<file path="config.mk">
export PLATFORM = asap7
export DESIGN_NAME = bcd_serial_add_ctrl
export DESIGN_NICKNAME = d
export VERILOG_FILES = /design/src/rtl/bcd_serial_add_ctrl.sv
export SDC_FILE = /design/constraint.sdc
export NUM_CORES = 1
export LEC_CHECK = 0
export BUFFER_PORTS_ARGS = -buffer_cell BUFx2_ASAP7_75t_R
export CAP_MARGIN = 20
export CORE_MARGIN = 1.2
export CORE_UTILIZATION = 52
export CORNER = TC
export DETAILED_ROUTE_END_ITERATION = 7
export GPL_ROUTABILITY_DRIVEN = 0
export PLACE_DENSITY_LB_ADDON = 0.2
export SLEW_MARGIN = 20
export SYNTH_ARGS = -nofsm -noshare
export SYNTH_HDL_FRONTEND = slang
export SYNTH_SLANG_ARGS = --single-unit
</file>
<file path="constraint.sdc">
# times in ps, capacitances in fF
create_clock -name CLOCK_50 -period 370 [get_ports CLOCK_50]
set_input_delay 0 -clock CLOCK_50 [delete_from_list [all_inputs] [get_ports CLOCK_50]]
set_output_delay 0 -clock CLOCK_50 [all_outputs]
set_load 10 [all_outputs]
</file>
<file path="src/rtl/bcd_serial_add_ctrl.sv">
// Digit-serial packed-BCD adder controller: one digit add/correct per clock, LSD first,
// with a start/busy/done handshake and a sticky flag for non-BCD operand digits.
module bcd_serial_add_ctrl #(
    parameter int DIGITS = 4
) (
    input  logic                  CLOCK_50,
    input  logic                  RESETN,
    input  logic                  start,
    input  logic [4*DIGITS-1:0]   a_bcd,
    input  logic [4*DIGITS-1:0]   b_bcd,
    input  logic                  cin,
    output logic [4*DIGITS-1:0]   sum_bcd,
    output logic                  cout,
    output logic                  busy,
    output logic                  done,
    output logic                  err
);
    localparam int W  = 4 * DIGITS;
    localparam int CW = $clog2(DIGITS);
    localparam logic [CW-1:0] LAST = CW'(DIGITS - 1);

    typedef enum logic [1:0] {IDLE, ADD, DONE} state_t;

    state_t          state;
    logic [W-1:0]    a_sh;
    logic [W-1:0]    b_sh;
    logic [W-1:0]    res_sh;
    logic [CW-1:0]   cnt;
    logic            carry;

    logic [3:0]      a_dig;
    logic [3:0]      b_dig;
    logic [4:0]      s;
    logic            carry_nxt;
    logic [3:0]      dig;
    logic [W-1:0]    res_nxt;
    logic            bad_dig;

    // Single-digit add/correct stage shared by every digit position.
    always_comb begin
        a_dig     = a_sh[3:0];
        b_dig     = b_sh[3:0];
        s         = {1'b0, a_dig} + {1'b0, b_dig} + {4'b0000, carry};
        carry_nxt = (s > 5'd9);
        dig       = carry_nxt ? 4'(s - 5'd10) : s[3:0];
        res_nxt   = {dig, res_sh[W-1:4]};
        bad_dig   = (a_dig > 4'd9) || (b_dig > 4'd9);
    end

    // NOTE: all state uses non-blocking assignments so every register samples
    // pre-edge values; the datapath registers are reset too, which keeps a
    // mid-operation abort fully deterministic.
    always_ff @(posedge CLOCK_50 or negedge RESETN) begin
        if (!RESETN) begin
            state   <= IDLE;
            a_sh    <= '0;
            b_sh    <= '0;
            res_sh  <= '0;
            cnt     <= '0;
            carry   <= 1'b0;
            sum_bcd <= '0;
            cout    <= 1'b0;
            busy    <= 1'b0;
            done    <= 1'b0;
            err     <= 1'b0;
        end else begin
            case (state)
                IDLE: begin
                    done <= 1'b0;
                    busy <= 1'b0;
                    if (start) begin
                        a_sh  <= a_bcd;
                        b_sh  <= b_bcd;
                        carry <= cin;
                        cnt   <= '0;
                        err   <= 1'b0;
                        busy  <= 1'b1;
                        state <= ADD;
                    end
                end
                ADD: begin
                    a_sh   <= a_sh >> 4;
                    b_sh   <= b_sh >> 4;
                    res_sh <= res_nxt;
                    carry  <= carry_nxt;
                    cnt    <= cnt + 1'b1;
                    if (bad_dig) begin
                        err <= 1'b1;
                    end
                    // Last digit: publish the whole result in the same edge.
                    if (cnt == LAST) begin
                        sum_bcd <= res_nxt;
                        cout    <= carry_nxt;
                        done    <= 1'b1;
                        state   <= DONE;
                    end
                end
                DONE: begin
                    done  <= 1'b0;
                    busy  <= 1'b0;
                    state <= IDLE;
                end
                default: state <= IDLE;
            endcase
        end
    end
endmodule

</file>
<file path="asap7_excerpts/config.mk">
# Excerpt of asap7/config.mk
# A value set with ?= is a default, which the design's own settings replace.
export DONT_USE_CELLS          = *x1p*_ASAP7* *xp*_ASAP7*
export DONT_USE_CELLS          += SDF* ICG*
export IO_PLACER_H             ?= M4
export IO_PLACER_V             ?= M5
export MIN_ROUTING_LAYER       ?= M2
export MIN_CLK_ROUTING_LAYER   ?= M4
export MAX_ROUTING_LAYER       ?= M7
</file>
<file path="asap7_excerpts/tech.lef">
# Excerpt of asap7/lef/asap7_tech_1x_201209.lef
LAYER M2
  TYPE ROUTING ;
  DIRECTION HORIZONTAL ;
  WIDTH 0.018 ;
  PITCH 0.045 0.036 ;
END M2
LAYER M3
  TYPE ROUTING ;
  DIRECTION VERTICAL ;
  PITCH 0.036 ;
  WIDTH 0.018 ;
END M3
LAYER M4
  TYPE ROUTING ;
  DIRECTION HORIZONTAL ;
  PITCH 0.048 ;
  WIDTH 0.024 ;
END M4
LAYER M5
  TYPE ROUTING ;
  DIRECTION VERTICAL ;
  PITCH 0.048 ;
  WIDTH 0.024 ;
END M5
LAYER M6
  TYPE ROUTING ;
  DIRECTION HORIZONTAL ;
  PITCH 0.064 ;
  WIDTH 0.032 ;
END M6
LAYER M7
  TYPE ROUTING ;
  DIRECTION VERTICAL ;
  PITCH 0.064 ;
  WIDTH 0.032 ;
  TYPE ROUTING ;
  DIRECTION VERTICAL ;
END M7
# Excerpt of asap7/lef/asap7sc7p5t_28_R_1x_220121a.lef
SITE asap7sc7p5t
  CLASS CORE ;
  SIZE 0.054 BY 0.270 ;
END asap7sc7p5t
</file>
<file path="asap7_excerpts/setRC.tcl">
# Excerpt of asap7/setRC.tcl
# kohm/um and fF/um, for estimates until the routed wires are extracted.
set_layer_rc -layer M2 -resistance 4.62311E-02 -capacitance 1.84542E-01
set_layer_rc -layer M3 -resistance 3.63251E-02 -capacitance 1.53955E-01
set_layer_rc -layer M4 -resistance 2.03083E-02 -capacitance 1.89434E-01
set_layer_rc -layer M5 -resistance 1.93005E-02 -capacitance 1.71593E-01
set_layer_rc -layer M6 -resistance 1.18619E-02 -capacitance 1.76146E-01
set_layer_rc -layer M7 -resistance 1.25311E-02 -capacitance 1.47030E-01
set_wire_rc -signal -resistance 3.23151E-02 -capacitance 1.73323E-01
set_wire_rc -clock -resistance 5.13971E-02 -capacitance 1.44549E-01
</file>
<file path="asap7_excerpts/cells.lib">
/* Parts of the Liberty data used for synthesis and timing (excerpt, values as in the source). It
   holds, for a selection of cell families, the type with the most total area after synthesis of the
   first run. It also covers part of the worst setup path after synthesis of the first run. Some of
   that path's arcs have their delay table, with only the index points near the path's slews and
   loads. Of an arc's conditions, only those that set its delay on the path are kept. All files have
   the units and conditions of the first. Other cells, attributes and tables are omitted. */
/* asap7/lib/NLDM/asap7sc7p5t_AO_RVT_TT_nldm_211120.lib.gz */
library (asap7sc7p5t_AO_RVT_TT_nldm_211120) {
  delay_model : table_lookup;
  capacitive_load_unit (1,ff);
  leakage_power_unit : "1pW";
  time_unit : "1ps";
  voltage_unit : "1V";
  nom_temperature : 25;
  nom_voltage : 0.7;
  operating_conditions (PVT_0P7V_25C) {
    process : 1;
    temperature : 25;
    voltage : 0.7;
  }
  lu_table_template (delay_template_7x7_x1) {
    variable_1 : input_net_transition;
    variable_2 : total_output_net_capacitance;
  }
  cell (AO221x1_ASAP7_75t_R) {
    area : 0.1458;
    pin (Y) {
      direction : output;
      function : "(A1 * A2) + (B1 * B2) + (C)";
      timing () {
        related_pin : "B1";
        timing_sense : positive_unate;
        timing_type : combinational;
        when : "(A1 * !A2 * B2 * !C)";
        cell_rise (delay_template_7x7_x1) {
          index_1 ("5, 10");
          index_2 ("0.72, 1.44");
          values ( \
            "23.0494, 26.8016", \
            "24.4789, 28.224" \
          );
        }
      }
    }
    pin (A1) {
      direction : input;
      capacitance : 0.47191;
    }
    pin (A2) {
      direction : input;
      capacitance : 0.437606;
    }
    pin (B1) {
      direction : input;
      capacitance : 0.517836;
    }
    pin (B2) {
      direction : input;
      capacitance : 0.484954;
    }
    pin (C) {
      direction : input;
      capacitance : 0.481658;
    }
  }
  cell (AOI21x1_ASAP7_75t_R) {
    area : 0.11664;
    leakage_power () {
      value : 126.959;
    }
    pin (Y) {
      direction : output;
      function : "(!A1 * !B) + (!A2 * !B)";
    }
    pin (A1) {
      direction : input;
      capacitance : 1.11252;
    }
    pin (A2) {
      direction : input;
      capacitance : 0.963289;
    }
    pin (B) {
      direction : input;
      capacitance : 1.13437;
    }
  }
}
/* asap7/lib/NLDM/asap7sc7p5t_INVBUF_RVT_TT_nldm_220122.lib.gz */
library (asap7sc7p5t_INVBUF_RVT_TT_nldm_211120) {
  lu_table_template (delay_template_7x7_x1) {
    variable_1 : input_net_transition;
    variable_2 : total_output_net_capacitance;
  }
  cell (INVx1_ASAP7_75t_R) {
    area : 0.04374;
    leakage_power () {
      value : 51.1588;
    }
    pin (Y) {
      direction : output;
      function : "!A";
      timing () {
        related_pin : "A";
        timing_sense : negative_unate;
        timing_type : combinational;
        cell_rise (delay_template_7x7_x1) {
          index_1 ("10, 20, 40");
          index_2 ("0.72, 1.44");
          values ( \
            "8.69936, 11.6159", \
            "11.5932, 15.2686", \
            "15.6899, 20.6986" \
          );
        }
      }
    }
    pin (A) {
      direction : input;
      capacitance : 0.619928;
    }
  }
}
/* asap7/lib/NLDM/asap7sc7p5t_OA_RVT_TT_nldm_211120.lib.gz */
library (asap7sc7p5t_OA_RVT_TT_nldm_211120) {
  cell (OA211x2_ASAP7_75t_R) {
    area : 0.11664;
    leakage_power () {
      value : 158.446;
    }
    pin (Y) {
      direction : output;
      function : "(A1 * B * C) + (A2 * B * C)";
    }
    pin (A1) {
      direction : input;
      capacitance : 0.488092;
    }
    pin (A2) {
      direction : input;
      capacitance : 0.516908;
    }
    pin (B) {
      direction : input;
      capacitance : 0.393812;
    }
    pin (C) {
      direction : input;
      capacitance : 0.404454;
    }
  }
}
/* asap7/lib/NLDM/asap7sc7p5t_SEQ_RVT_TT_nldm_220123.lib */
library (asap7sc7p5t_SEQ_RVT_TT_nldm_220123) {
  lu_table_template (delay_template_7x7) {
    variable_1 : input_net_transition;
    variable_2 : total_output_net_capacitance;
  }
  cell (DFFASRHQNx1_ASAP7_75t_R) {
    area : 0.37908;
    leakage_power () {
      value : 288.555;
    }
    pin (QN) {
      direction : output;
      function : "IQN";
      timing () {
        related_pin : "CLK";
        timing_sense : non_unate;
        timing_type : rising_edge;
        cell_rise (delay_template_7x7) {
          index_1 ("5, 10");
          index_2 ("1.44, 2.88");
          values ( \
            "56.4726, 65.0016", \
            "58.1956, 66.7304" \
          );
        }
      }
    }
    pin (CLK) {
      direction : input;
      capacitance : 0.462899;
    }
    pin (D) {
      direction : input;
      capacitance : 0.561679;
    }
    pin (RESETN) {
      direction : input;
      capacitance : 0.73979;
    }
    pin (SETN) {
      direction : input;
      capacitance : 1.07945;
    }
    ff (IQN,IQNN) {
      clear : "!SETN";
      clocked_on : "CLK";
      next_state : "!D";
      preset : "!RESETN";
    }
  }
}
/* asap7/lib/NLDM/asap7sc7p5t_SIMPLE_RVT_TT_nldm_211120.lib.gz */
library (asap7sc7p5t_SIMPLE_RVT_TT_nldm_211120) {
  lu_table_template (delay_template_7x7_x1) {
    variable_1 : input_net_transition;
    variable_2 : total_output_net_capacitance;
  }
  cell (FAx1_ASAP7_75t_R) {
    area : 0.20412;
    pin (CON) {
      direction : output;
      function : "(!A * !B) + (!A * !CI) + (!B * !CI)";
    }
    pin (SN) {
      direction : output;
      function : "(A * B * !CI) + (A * !B * CI) + (!A * B * CI) + (!A * !B * !CI)";
      timing () {
        related_pin : "CON";
        timing_sense : negative_unate;
        timing_type : combinational_fall;
        when : "(A * B * !CI)";
        cell_fall (delay_template_7x7_x1) {
          index_1 ("80, 160");
          index_2 ("0.72, 1.44, 2.88");
          values ( \
            "23.8213, 30.5483, 41.0534", \
            "30.8099, 39.9598, 54.6252" \
          );
        }
      }
    }
    pin (A) {
      direction : input;
      capacitance : 1.82696;
    }
    pin (B) {
      direction : input;
      capacitance : 1.99671;
    }
    pin (CI) {
      direction : input;
      capacitance : 1.49446;
    }
  }
  cell (OR2x2_ASAP7_75t_R) {
    area : 0.08748;
    pin (Y) {
      direction : output;
      function : "(A) + (B)";
      timing () {
        related_pin : "B";
        timing_sense : positive_unate;
        timing_type : combinational;
        cell_fall (delay_template_7x7_x1) {
          index_1 ("20, 40, 80");
          index_2 ("1.44, 2.88");
          values ( \
            "27.3217, 30.7461", \
            "33.2661, 36.7419", \
            "41.655, 45.286" \
          );
        }
      }
    }
    pin (A) {
      direction : input;
      capacitance : 0.506717;
    }
    pin (B) {
      direction : input;
      capacitance : 0.520764;
    }
  }
}
</file>
======== Yosys cells after proc, flatten, opt, wreduce, memory -nomap -nowiden ========
Index checks and enable logic that the tools add are counted.
cells by class
  add/subtract/negate cells ............... 4
  $lt $le $gt $ge ......................... 3
  equality and inequality tests ........... 6
  mux-type cells .......................... 19
  reductions and logical operators ........ 11
operators by type and width
  cell                                                                             count
  16-bit case mux with 2 select lines                                              2
  16-bit 2-to-1 mux                                                                2
  4-bit greater-than comparator, second input constant                             2
  1-bit case mux with 2 select lines                                               4
  2-bit case mux with 2 select lines                                               2
  2-bit AND reduction                                                              4
  2-bit 2-to-1 mux                                                                 3
  2-bit != test, second input constant                                             3
  2-bit nonzero test                                                               3
  4-bit by 4-bit adder with 5-bit output                                           1
  5-bit by 1-bit adder with 5-bit output                                           1
  5-bit by 4-bit greater-than comparator with 1-bit output, second input constant  1
  1-bit 2-to-1 mux                                                                 5
  2-bit equality test, second input constant                                       2
  4-bit 2-to-1 mux                                                                 1
  4-bit subtractor, second input constant                                          1
  3-bit AND reduction                                                              1
  2-bit by 1-bit adder with 2-bit output, second input constant                    1
  2-bit by 1-bit equality test with 1-bit output, second input constant            1
  2-bit logical NOT                                                                1
  2-bit OR reduction                                                               1
  1-bit logical OR                                                                 1
word-level totals
  register bits after elaboration ......... 73
  input bits .............................. 36
  output and inout bits ................... 20
  logic and storage cells ................. 54

======== Longest topological paths before layout ========
Gate-level depths: netlist of the first run.
  depth after elaboration ................. 4
  gate-level depth with buffers ........... 10
  mapped depth without buffers ............ 10

======== Worst setup path before layout of the first run ========
OpenSTA, ideal clock, no wires.
  kind .................................... register to register
  start point ............................. reg b_sh[0]
  end point ............................... reg sum_bcd[13]
  library setup time ...................... 18.8 ps
  data arrival time ....................... 360.8 ps
  data required time ...................... 351.2 ps
  setup slack ............................. -9.6 ps
  stages on the path, launching flop included .. 11
  path buffers ............................ 0
  period minus slack after synthesis ...... 379.6 ps
  cell sequence ........................... DFFASRHQNx1 -> INVx1 -> FAx1 -> MAJx2 -> MAJx2 -> INVx1 -> FAx1 -> OR2x2 -> INVx1 -> AO221x1 -> OA21x2
on the way
  cells in the longest elaborated chain, start to end .. 4
  elaborated cells on any way between the ends .. 5
  classes of those cells .................. 3 x add/sub; 1 x order compare; 1 x mux
ends and longest elaborated chain
  item                                                                                          RTL line  RTL
  start, declared                                                                               26        logic [W-1:0] b_sh;
  start signal, assigned                                                                        83        b_sh <= b_sh >> 4;
  4-bit by 4-bit adder with 5-bit output (*)                                                    43        s = {1'b0, a_dig} + {1'b0, b_dig} + {4'b0000, carry};
  5-bit by 1-bit adder with 5-bit output (*)                                                    43
  4-bit subtractor or 5-bit by 4-bit greater-than comparator with 1-bit output (tied branches)  45, 44
  4-bit 2-to-1 mux (*)                                                                          45        dig = carry_nxt ? 4'(s - 5'd10) : s[3:0];
  end signal, assigned                                                                          92        sum_bcd <= res_nxt;
  end, declared                                                                                 12        output logic [4*DIGITS-1:0] sum_bcd,
Mark *: on every way between the ends. The rest lies on a longest branch, timed or not.
A chain may end at the register's enable or synchronous reset.

======== Worst setup path after layout of the first run ========
Ends and elaborated chain as after synthesis.

======== Use of the excerpt's cells after synthesis of the first run ========
cells by type
  cell              count  area (µm²)
  DFFASRHQNx1       69     26.157
  AOI21x1           32     3.732
  INVx1             64     2.799
  OA211x2           24     2.799
  FAx1              3      0.612
  AO221x1           1      0.146
  OR2x2             1      0.087
  other types (28)  142    14.376
  all cells         336    50.709

======== Slew, load and delay along the worst setup path after synthesis of the first run ========
OpenSTA, ideal clock, no wires.
start of the path
  kind .................................... register to register
  launch clock arrival .................... 0.0 ps
arc by arc
  cell         arc        edges         slew at the input (ps)  fanout  load capacitance (fF)  cell delay (ps)
  DFFASRHQNx1  CLK to QN  rise to rise  0.0                     2       1.72                   56.4
  INVx1        A to Y     rise to fall  28.8                    1       2.00                   17.6
  FAx1         B to CON   fall to rise  19.9                    2       2.45                   39.1
  MAJx2        C to Y     rise to rise  62.0                    1       0.96                   33.4
  MAJx2        C to Y     rise to rise  11.8                    1       0.62                   22.7
  INVx1        A to Y     rise to fall  10.2                    1       1.49                   10.4
  FAx1         CI to CON  fall to rise  12.5                    5       4.38                   50.0
  FAx1         CON to SN  rise to fall  93.9                    4       2.08                   37.2
  OR2x2        B to Y     fall to fall  50.0                    3       1.79                   36.2
  INVx1        A to Y     fall to rise  13.6                    1       0.52                   8.8
  AO221x1      B1 to Y    rise to rise  9.2                     2       1.13                   26.4
  OA21x2       A1 to Y    rise to rise  17.1                    1       0.56                   22.7
end of the path
  data arrival time ....................... 360.8 ps
  data required time ...................... 351.2 ps
  setup slack ............................. -9.6 ps

==> results of run 1 <==
[metal layers]
layer,global-route usage (%),part of all wire (%),wire (um),vias up
M2,18.2,35,348,2129
M3,18.2,52,523,250
M5,2.54,2.7,27,0
M6,0,0,0,0
M1,-,-,-,1452
M7,0,0,0,-
M4,2.75,10,104,30
[timing repair]
action	4_1_cts	5_1_grt
setup endpoints to repair	0	2
setup buffers	0	2
endpoints found under the hold margin	74	2
hold buffers	77	2
[final cells by class]
class                           count  share of cell area [%]
Sequential cell                    69                    39.5
Multi-Input combinational cell    177                    29.2
Timing Repair Buffer              149                    16.8
Inverter                           67                    4.65
Tie cell                           69                    4.56
Tap cell                           72                    3.17
Clock buffer                       12                    1.63
Clock inverter                      3                   0.375
[through the flow]
step	instances	TNS (ps)
2_1_floorplan	404	-14.1
3_3_place_gp	522	0
3_5_place_dp	522	0
4_1_cts	614	0
5_1_grt	618	0
6_report	618	0
[worst reg2reg max path: stages (launching register included)]
cell	delay, ps
DFFASRHQNx1	67
INVx1	20
FAx1	28
MAJx2	35
MAJx2	29
INVx2	9
FAx1	50
BUFx3	28
AND2x2	21
AO221x1	31
OA21x2	23
[flip-flops by register name, indices dropped and copies added (netlist names)]
register  flops
b_sh         16
done          1
cnt           2
state         2
busy          1
a_sh         16
carry         1
cout          1
err           1
res_sh       12
sum_bcd      16
[Yosys cell counts]
| library cell | number | share of area [%] |
|---|---|---|
| NOR3x2 | 1 | 0.58 |
| TIEHIx1 | 1 | 0.086 |
| AO221x1 | 1 | 0.29 |
| OR2x2 | 1 | 0.17 |
| XNOR2x2 | 1 | 0.32 |
| AND3x1 | 11 | 1.9 |
| DFFASRHQNx1 | 69 | 52 |
| AOI21x1 | 32 | 7.4 |
| OR4x1 | 1 | 0.20 |
| OA31x2 | 3 | 1.3 |
| BUFx4f | 1 | 0.23 |
| OA211x2 | 24 | 5.5 |
| MAJx2 | 2 | 0.52 |
| NOR3x1 | 1 | 0.32 |
| OA22x2 | 1 | 0.29 |
| XNOR2x1 | 1 | 0.35 |
| OR3x1 | 23 | 4.0 |
| AO21x1 | 12 | 2.1 |
| AO32x1 | 8 | 1.8 |
| BUFx6f | 3 | 0.86 |
| FAx1 | 3 | 1.2 |
| AO22x1 | 1 | 0.26 |
| INVx1 | 64 | 5.5 |
| BUFx3 | 3 | 0.52 |
| AND2x2 | 4 | 0.69 |
| INVx2 | 2 | 0.23 |
| BUFx2 | 14 | 2.0 |
| OA21x2 | 22 | 4.4 |
| BUFx12f | 1 | 0.52 |
| INVx8 | 1 | 0.29 |
| NAND2x2 | 1 | 0.29 |
| NOR2x1 | 2 | 0.35 |
| OAI21x1 | 2 | 0.46 |
| AOI22x1 | 2 | 0.58 |
| NAND2x1 | 17 | 2.9 |
[power by group through the flow]
| stage | sequential (mW) | clock (mW) | combinational (mW) |
|---|---|---|---|
| 2_1_floorplan | 0.456 | 0 | 0.768 |
| 3_3_place_gp | 0.467 | 0 | 0.849 |
| 3_5_place_dp | 0.468 | 0 | 0.859 |
| 4_1_cts | 0.461 | 0.127 | 0.879 |
| 5_1_grt | 0.467 | 0.135 | 0.925 |
| 6_report | 0.460 | 0.127 | 0.887 |
[cells by family (layout without fill, tap and decap cells)]
group / after synthesis / count (layout)
AO/OA/AOI/OAI: 108 / 108
other: 1 / 69
AND/OR/NAND/NOR: 62 / 62
buffers and inverters: 89 / 231
adder cells (fa/ha/maj): 5 / 5
flip-flops: 69 / 69
XOR/XNOR: 2 / 2
[path summary, 6_finish.rpt]
check,startpoint,to,slack (ps)
max,b_sh[0],sum_bcd[13],14
max reg2reg,b_sh[0],sum_bcd[13],14
max in group asynchronous,RESETN,b_sh[15],295
min reg2reg,err,err,54
min in group asynchronous,RESETN,sum_bcd[11],5
min,b_bcd[11],b_sh[11],2
==> results.cfg, run 1 <==
[routing]
drtIter0Drc = 134
vias = 3861
wl_per_cell_um = 1.62
firstDrtPassIters = 2
wirelength_mm = 1.00
drtAntennaViolNets = 0
drc = 0
routed_via_density = 6.25

[critical_path]
crit_chain = INVx1 -> FAx1 -> MAJx2 -> MAJx2 -> INVx2 -> FAx1 -> BUFx3 -> AND2x2 -> AO221x1 -> OA21x2
crit_slowest_cell = DFFASRHQNx1
critPathMaxStageDelay_ps = 67
crit_path_start_kind = flip-flop
cp-end-kind = flip-flop
critical_path_class = flip-flop to flip-flop
critPathArrivalTime_ps = 402
crit_family = adder cells
path_depth = 10
r2r_cells = 10
required_ps = 416
critPathBufInv = 3
path_max_fanout = 3

[yosys]
ys_ff_latch = 69
synth_comb_area_leader = compound AO/OA/AOI/OAI gates
syn-instance-count = 336
synthXorXnorAreaFrac_pct = 0.661
synth-adder-area-share_pct = 1.73
synth_area_sq_um = 50.7
seq_area_frac_synth_pct = 51.6
synth-compound-area-share_pct = 24.4
yosys_warnings = 1
ys_types = 35
synthSimpleGateAreaFrac_pct = 11.4
syn-mean-instance-area_sq_um = 0.151

[clocking]
clockBufferDepth = 2
clk_pin_slew_worst_paths_ps = 35
cts_made_buffers = 9
htreeDepth = 3
insertion_delay_ps = 63
post_cts_resized = 0
cts_sinks = 69
cts_tree = built
cts-root-buf = BUFx2

[global_route]
grt_first_pass_wirelength_mm = 1.69
grt_max_degree = 41
grt_overflow = 0
grt_usage_pct = 8.56
grt_pass1_vias = 3664

[timing]
worst_pin_slew_ps = 181
skew_ps = 6.13
slew_viol_final = 0
relSlewSlack_pct = 43.5
rsz0062_at_grt = no
whs_ps = 2.27
fin_ws_ps = 14.0
fmax_mhz = 2810
min_period_ps = 356
hold_violations = 0
min_period_over_period_pct = 96.2
setup_viol = 0

[pwr]
seq_power_share_pct = 31.2
power-per-cell-area_nw_per_um2 = 22300
power.total_mw = 1.47
combPwrFrac_pct = 60.2
p_leak_nw = 41.9
vdd_drop_max_v = 0.00774
power.internal_mw = 0.820
pwr-share-clk_pct = 8.6
switchingPower_mw = 0.654
swShare_pct = 44.4

[flow_run]
maxCapViolCount = 0

[floorplanning]
placementRows = 36
fp.dieH_um = 12.3
dieArea_sq_um = 151
coreArea_sq_um = 95.5
dieWidth_um = 12.3
initial_core_util_pct = 53.1
pin_count = 56

[layout]
final_area_sq_um = 66.2
drive_gt1_share_pct = 41.8
multi_input_area_sq_um = 19.3
layout_commonest_cell = BUFx2
seq_area_sq_um = 26.2
nNetsFinal = 581
syn2layout_area_growth_pct = 30.5
finish.utilization_pct = 69.3
fillers = 493
layout_common_cells = BUFx2 (144), DFFASRHQNx1 (69), TIEHIx1 (69)
antenna_cells = 0

[placement]
post-place-ws_ps = 19.1
placement.io_buffers = 55
placed_cell_area_sq_um = 58.9
dp.final_hpwl_um = 628

[run_status]
status = completed

[min_path]
whs_path_depth = 6
hp-class = primary input to flip-flop
Power figures use the tool's default switching activity.
==> run 2: changes to the inputs <==
--- a/config.mk
+++ b/config.mk
@@ -8,8 +8,9 @@
 export BUFFER_PORTS_ARGS = -buffer_cell BUFx2_ASAP7_75t_R
 export CAP_MARGIN = 20
 export CORE_MARGIN = 1.2
-export CORE_UTILIZATION = 52
+export CORE_UTILIZATION = 54
 export CORNER = TC
+export CTS_BUF_LIST = BUFx4_ASAP7_75t_R
 export DETAILED_ROUTE_END_ITERATION = 7
 export GPL_ROUTABILITY_DRIVEN = 0
 export PLACE_DENSITY_LB_ADDON = 0.2
==> results.cfg, run 2 (synthesis gave the netlist of run 1 again) <==
[critical_path]
critPathArrivalTime_ps = 404
path_max_fanout = 3
critical_path_class = flip-flop to flip-flop
cp-end-kind = flip-flop
required_ps = 414
crit_path_start_kind = flip-flop
reg2reg_slack_ps = 11

[layout]
final_cells = 610
layout_commonest_cell = BUFx2
fillers = 449
final_area_sq_um = 65.7
seq_area_sq_um = 26.2
multi_input_area_sq_um = 19.3
nNetsFinal = 576
top_regs = a_sh: 16 flops, b_sh: 16 flops, sum_bcd: 16 flops
syn2layout_area_growth_pct = 29.5
layout_common_cells = BUFx2 (131), DFFASRHQNx1 (69), TIEHIx1 (69)
drive_gt1_share_pct = 41.1
antenna_cells = 0

[routing]
wl_per_cell_um = 1.66
drtAntennaViolNets = 0
drc = 0
drtIter0Drc = 177
routed_via_density = 6.38
wirelength_mm = 1.01
firstDrtPassIters = 4
vias = 3890

[clocking]
cts_made_buffers = 9
cts-root-buf = BUFx4
htreeDepth = 3
clk_pin_slew_worst_paths_ps = 21
post_cts_resized = 0
cts_tree = built
clockBufferDepth = 2
cts_sinks = 69
insertion_delay_ps = 61

[floorplanning]
fp.dieH_um = 12.1
dieArea_sq_um = 146
dieWidth_um = 12.1
placementRows = 35
coreArea_sq_um = 90.8
pin_count = 56
initial_core_util_pct = 55.8

[global_route]
use_m2_pct = 19.2
grt-busiest-layer = M2
grt_first_pass_wirelength_mm = 1.68
grt_util_m4_pct = 2.93
grt_usage_pct = 8.67
grt_pass1_vias = 3587
grt_use_m3_pct = 17.6
grt_max_degree = 43
grt_overflow = 0

[timing]
rsz0062_at_grt = no
fmax_mhz = 2780
skew_ps = 3.68
worst_pin_slew_ps = 141
slew_viol_final = 0
min_period_over_period_pct = 97.1
setup_viol = 0
hold_violations = 0
relSlewSlack_pct = 56.0
min_period_ps = 359

[placement]
dp.final_hpwl_um = 609
placement.io_buffers = 55
dp.cells = 518
placed_cell_area_sq_um = 58.7

[run_status]
status = completed

[min_path]
hp-class = primary input to flip-flop

[pwr]
p_leak_nw = 41.4
power-per-cell-area_nw_per_um2 = 22500
vdd_drop_max_v = 0.00758

[flow_run]
maxCapViolCount = 0
[run 2: changes by cell type in the layout (fill, tap and decap cells not counted)]
cell / previous run / this run
INVx3: 1 / 0
BUFx4: 0 / 11
INVx2: 3 / 6
BUFx3: 14 / 12
BUFx8: 2 / 0
BUFx2: 144 / 131
INVx4: 2 / 0
[run 2: worst paths after layout]
| kind | start | end | cells after the start |
|---|---|---|---|
| min in group asynchronous | RESETN | sum_bcd[2] | 5 |
| worst min-delay path | b_bcd[8] | b_sh[8] | 4 |
| worst min register to register | err | err | 1 |
| worst max register to register | a_sh[0] | sum_bcd[13] | 11 |
| max in group asynchronous | RESETN | a_sh[5] | 6 |
| worst max-delay path | a_sh[0] | sum_bcd[13] | 11 |
[run 2: through the flow]
step / total power [mW] / hold WS (ps) / utilization (%) / setup WS (ps) / setup TNS [ps]
2_1_floorplan: 1.22 / -21.2 / - / -7.33 / -14.1
3_3_place_gp: 1.31 / 27.6 / 64.6 / 10.1 / 0
3_5_place_dp: 1.32 / 28.0 / 64.6 / 2.00 / 0
4_1_cts: 1.47 / 2.28 / 72.2 / 0.858 / 0
5_1_grt: 1.53 / 2.35 / 72.3 / 0.00719 / 0
6_report: 1.48 / 1.54 / 72.3 / 10.8 / 0
[run 2: critical path, stage by stage, from the launching register on]
cell         delay (ps)
DFFASRHQNx1          64
INVx1                16
FAx1                 33
MAJx2                32
MAJx2                25
INVx2                 9
FAx1                 51
BUFx3                25
OR2x2                26
INVx1                 9
AO221x1              28
OA21x2               24
[run 2: repair_timing]
item                       in CTS  in global routing
hold buffers                   76                  0
setup endpoints to repair       2                  3
hold endpoints to repair      102                  0
setup buffers                   1                  1
pin swaps                       1                  1
[run 2: report_power, final]
| group | leakage, nW | internal, mW | switching, mW | total (mW) |
|---|---|---|---|---|
| clock network | 1.47 | 0.0552 | 0.0726 | 0.128 |
| logic | 27.6 | 0.396 | 0.493 | 0.888 |
| registers | 12.3 | 0.378 | 0.0846 | 0.462 |
| total | 41.4 | 0.828 | 0.650 | 1.48 |
[run 2: layout make-up]
class	count	area share, %
multi-input cells	177	29.5
well taps	70	3.11
clock inverters	3	0.266
flip-flops and latches	69	39.8
clock buffers	11	1.71
tie cells	69	4.59
inverters	67	4.68
repair buffers	144	16.4
[run 2: routing by layer]
metal | vias to the layer above | wire (um)
M4 | 36 | 118
M1 | 1441 | -
M6 | 2 | 0
M5 | 2 | 32
M2 | 2128 | 339
M7 | - | 1
M3 | 281 | 522
==> run 3: changes to the inputs <==
--- a/config.mk
+++ b/config.mk
@@ -5,15 +5,17 @@
 export SDC_FILE = /design/constraint.sdc
 export NUM_CORES = 1
 export LEC_CHECK = 0
+export ABC_AREA = 1
 export BUFFER_PORTS_ARGS = -buffer_cell BUFx2_ASAP7_75t_R
 export CAP_MARGIN = 20
 export CORE_MARGIN = 1.2
-export CORE_UTILIZATION = 54
+export CORE_UTILIZATION = 53
 export CORNER = TC
 export CTS_BUF_LIST = BUFx4_ASAP7_75t_R
 export DETAILED_ROUTE_END_ITERATION = 7
 export GPL_ROUTABILITY_DRIVEN = 0
 export PLACE_DENSITY_LB_ADDON = 0.2
+export SETUP_SLACK_MARGIN = 20.0
 export SLEW_MARGIN = 20
 export SYNTH_ARGS = -nofsm -noshare
 export SYNTH_HDL_FRONTEND = slang
==> results.cfg, run 3 <==
[yosys]
synthTopCellsByCount = AO21x1 (73), DFFASRHQNx1 (69), INVx1 (62)
seq_area_frac_synth_pct = 53.2
postSynth.asyncResetShare_pct = 100
ys_types = 27
synth_top_area_share_pct = 53.2
syn-mean-instance-area_sq_um = 0.144
ys_top_cells_by_area = DFFASRHQNx1 (53%), AO21x1 (13%), NOR2x1 (7.5%)
post-synth-top-count-cell = AO21x1
synth.largest_area_cell = DFFASRHQNx1
synth-main-ff-cell = DFFASRHQNx1
ys_ff_latch = 69
yosys_warnings = 1
syn-instance-count = 341
synth_area_sq_um = 49.2

[critical_path]
reg2reg_slack_ps = 24
cp-end-kind = flip-flop
reg2reg_from = b_sh[0]
worstReg2RegEnd = res_sh[13]
crit_path_start_kind = flip-flop
critical_path_class = flip-flop to flip-flop
required_ps = 411
r2r_cells = 8
critPathArrivalTime_ps = 388
path_max_fanout = 4

[floorplanning]
initial_core_util_pct = 54.4
placementRows = 35
dieArea_sq_um = 145
fp.dieH_um = 12.0
dieWidth_um = 12.0
pin_count = 56
coreArea_sq_um = 90.3

[placement]
dp.cells = 524
post-place-ws_ps = -3.44
dp.final_hpwl_um = 587
placement.io_buffers = 55

[timing]
setup_viol = 0
whs_ps = -1.84
min_period_over_period_pct = 93.6
skew_ps = 4.41
fmax_mhz = 2890
fin_setup_tns_ps = 0
fin_ws_ps = 23.6
min_period_ps = 346
relSlewSlack_pct = 34.7
slew_viol_final = 0
rsz0062_at_grt = yes
hold_violations = 2
worst_pin_slew_ps = 209

[flow_run]
maxCapViolCount = 0

[routing]
m3WireLength_um = 466
firstDrtPassIters = 3
m4_length_um = 90
drtIter0Drc = 60
vias = 3503
drtAntennaViolNets = 0
drc = 0
routed_via_density = 5.75
wirelength_m2_um = 322
wirelength_um = 922
wl_per_cell_um = 1.51

[clocking]
cts-root-buf = BUFx4
cts_tree = built
cts_made_buffers = 9
clk_pin_slew_worst_paths_ps = 24
clockBufferDepth = 2
cts_sinks = 69
htreeDepth = 3
insertion_delay_ps = 62

[layout]
layout_common_cells = BUFx2 (117), AO21x1 (73), DFFASRHQNx1 (69), TIEHIx1 (69), INVx1 (61)
layout_commonest_cell = BUFx2
nNetsFinal = 573
antenna_cells = 0
drive_gt1_share_pct = 33.8
top_regs = a_sh: 16 flops, b_sh: 16 flops, sum_bcd: 16 flops
final_cells = 609
syn2layout_area_growth_pct = 30.2
fillers = 476

[global_route]
grt_overflow = 0
grt_pass1_vias = 3456
grt_max_degree = 70
grt_first_pass_wirelength_mm = 1.56
grt_usage_pct = 8.02

[min_path]
hp-class = primary input to asynchronous set/reset pin

[pwr]
power.total_mw = 1.50
vdd_drop_max_v = 0.00823
power-per-cell-area_nw_per_um2 = 23500
p_leak_nw = 39.5

[run_status]
violations = negative hold slack
status = finished, violations left
[run 3: worst max-delay path by stage]
stage | to | slack [ps] | startpoint
finish | res_sh[13] | 24 | b_sh[0]
global route | res_sh[13] | 9 | carry
CTS | res_sh[13] | 21 | carry
detailed placement | res_sh[13] | -3 | carry
global placement | res_sh[13] | 4 | carry
floorplan | sum_bcd[13] | -18 | carry
[run 3: kinds of logic after synthesis]
group | synth area share, %
fa+ha+maj | 1.25
xor+xnor | 1.36
other cells | 0.0889
buf+inv | 9.01
flops | 53.2
compound gates | 23.3
simple gates | 11.8
[run 3: stage by stage]
step,area (sq um),utilization [%]
floorplan,52.2,-
global placement,57.3,63.5
detailed placement,57.3,63.5
CTS,63.8,70.7
global route,64.0,70.9
finish,64.0,70.9
[run 3: area by class of cell]
| type | instances | area (sq um) | share of cell area [%] |
|---|---|---|---|
| inverters | 65 | 2.92 | 4.56 |
| well taps | 70 | 2.04 | 3.19 |
| repair buffers | 131 | 9.87 | 15.4 |
| multi-input cells | 189 | 18.5 | 29.0 |
| clock buffers | 11 | 1.12 | 1.75 |
| clock inverters | 5 | 0.335 | 0.524 |
| flip-flops and latches | 69 | 26.2 | 40.9 |
| tie cells | 69 | 3.02 | 4.72 |
[run 3: worst max-delay path: stages, from the launching register on]
cell and delay (ps):
DFFASRHQNx1 56, INVx1 17, FAx1 45, BUFx3 32, FAx1 63, AOI21x1 26
OAI21x1 29, XNOR2x2 45, AOI21x1 13
[run 3: repair_timing]
item                                    CTS  global route
gates resized for setup                   0             3
endpoints found under the setup margin    6             6
hold endpoints to repair                102             0
setup buffers                             6             1
hold buffers                             62             0
pin swaps                                 7             5
[run 3: power breakdown]
part,internal [mW],total (mW),switching [mW]
Sequential,0.373,0.437,0.0641
Combinational,0.400,0.930,0.530
Clock,0.0575,0.135,0.0777
[run 3: routing by layer]
metal  up-vias  share of wire, %  track usage, %
M1        1384                 -               -
M2        1892                35            17.4
M3         187                51            16.2
M4          40               9.8            2.30
M5           0               4.7            3.48
M6           0                 0               0
M7           -                 0               0
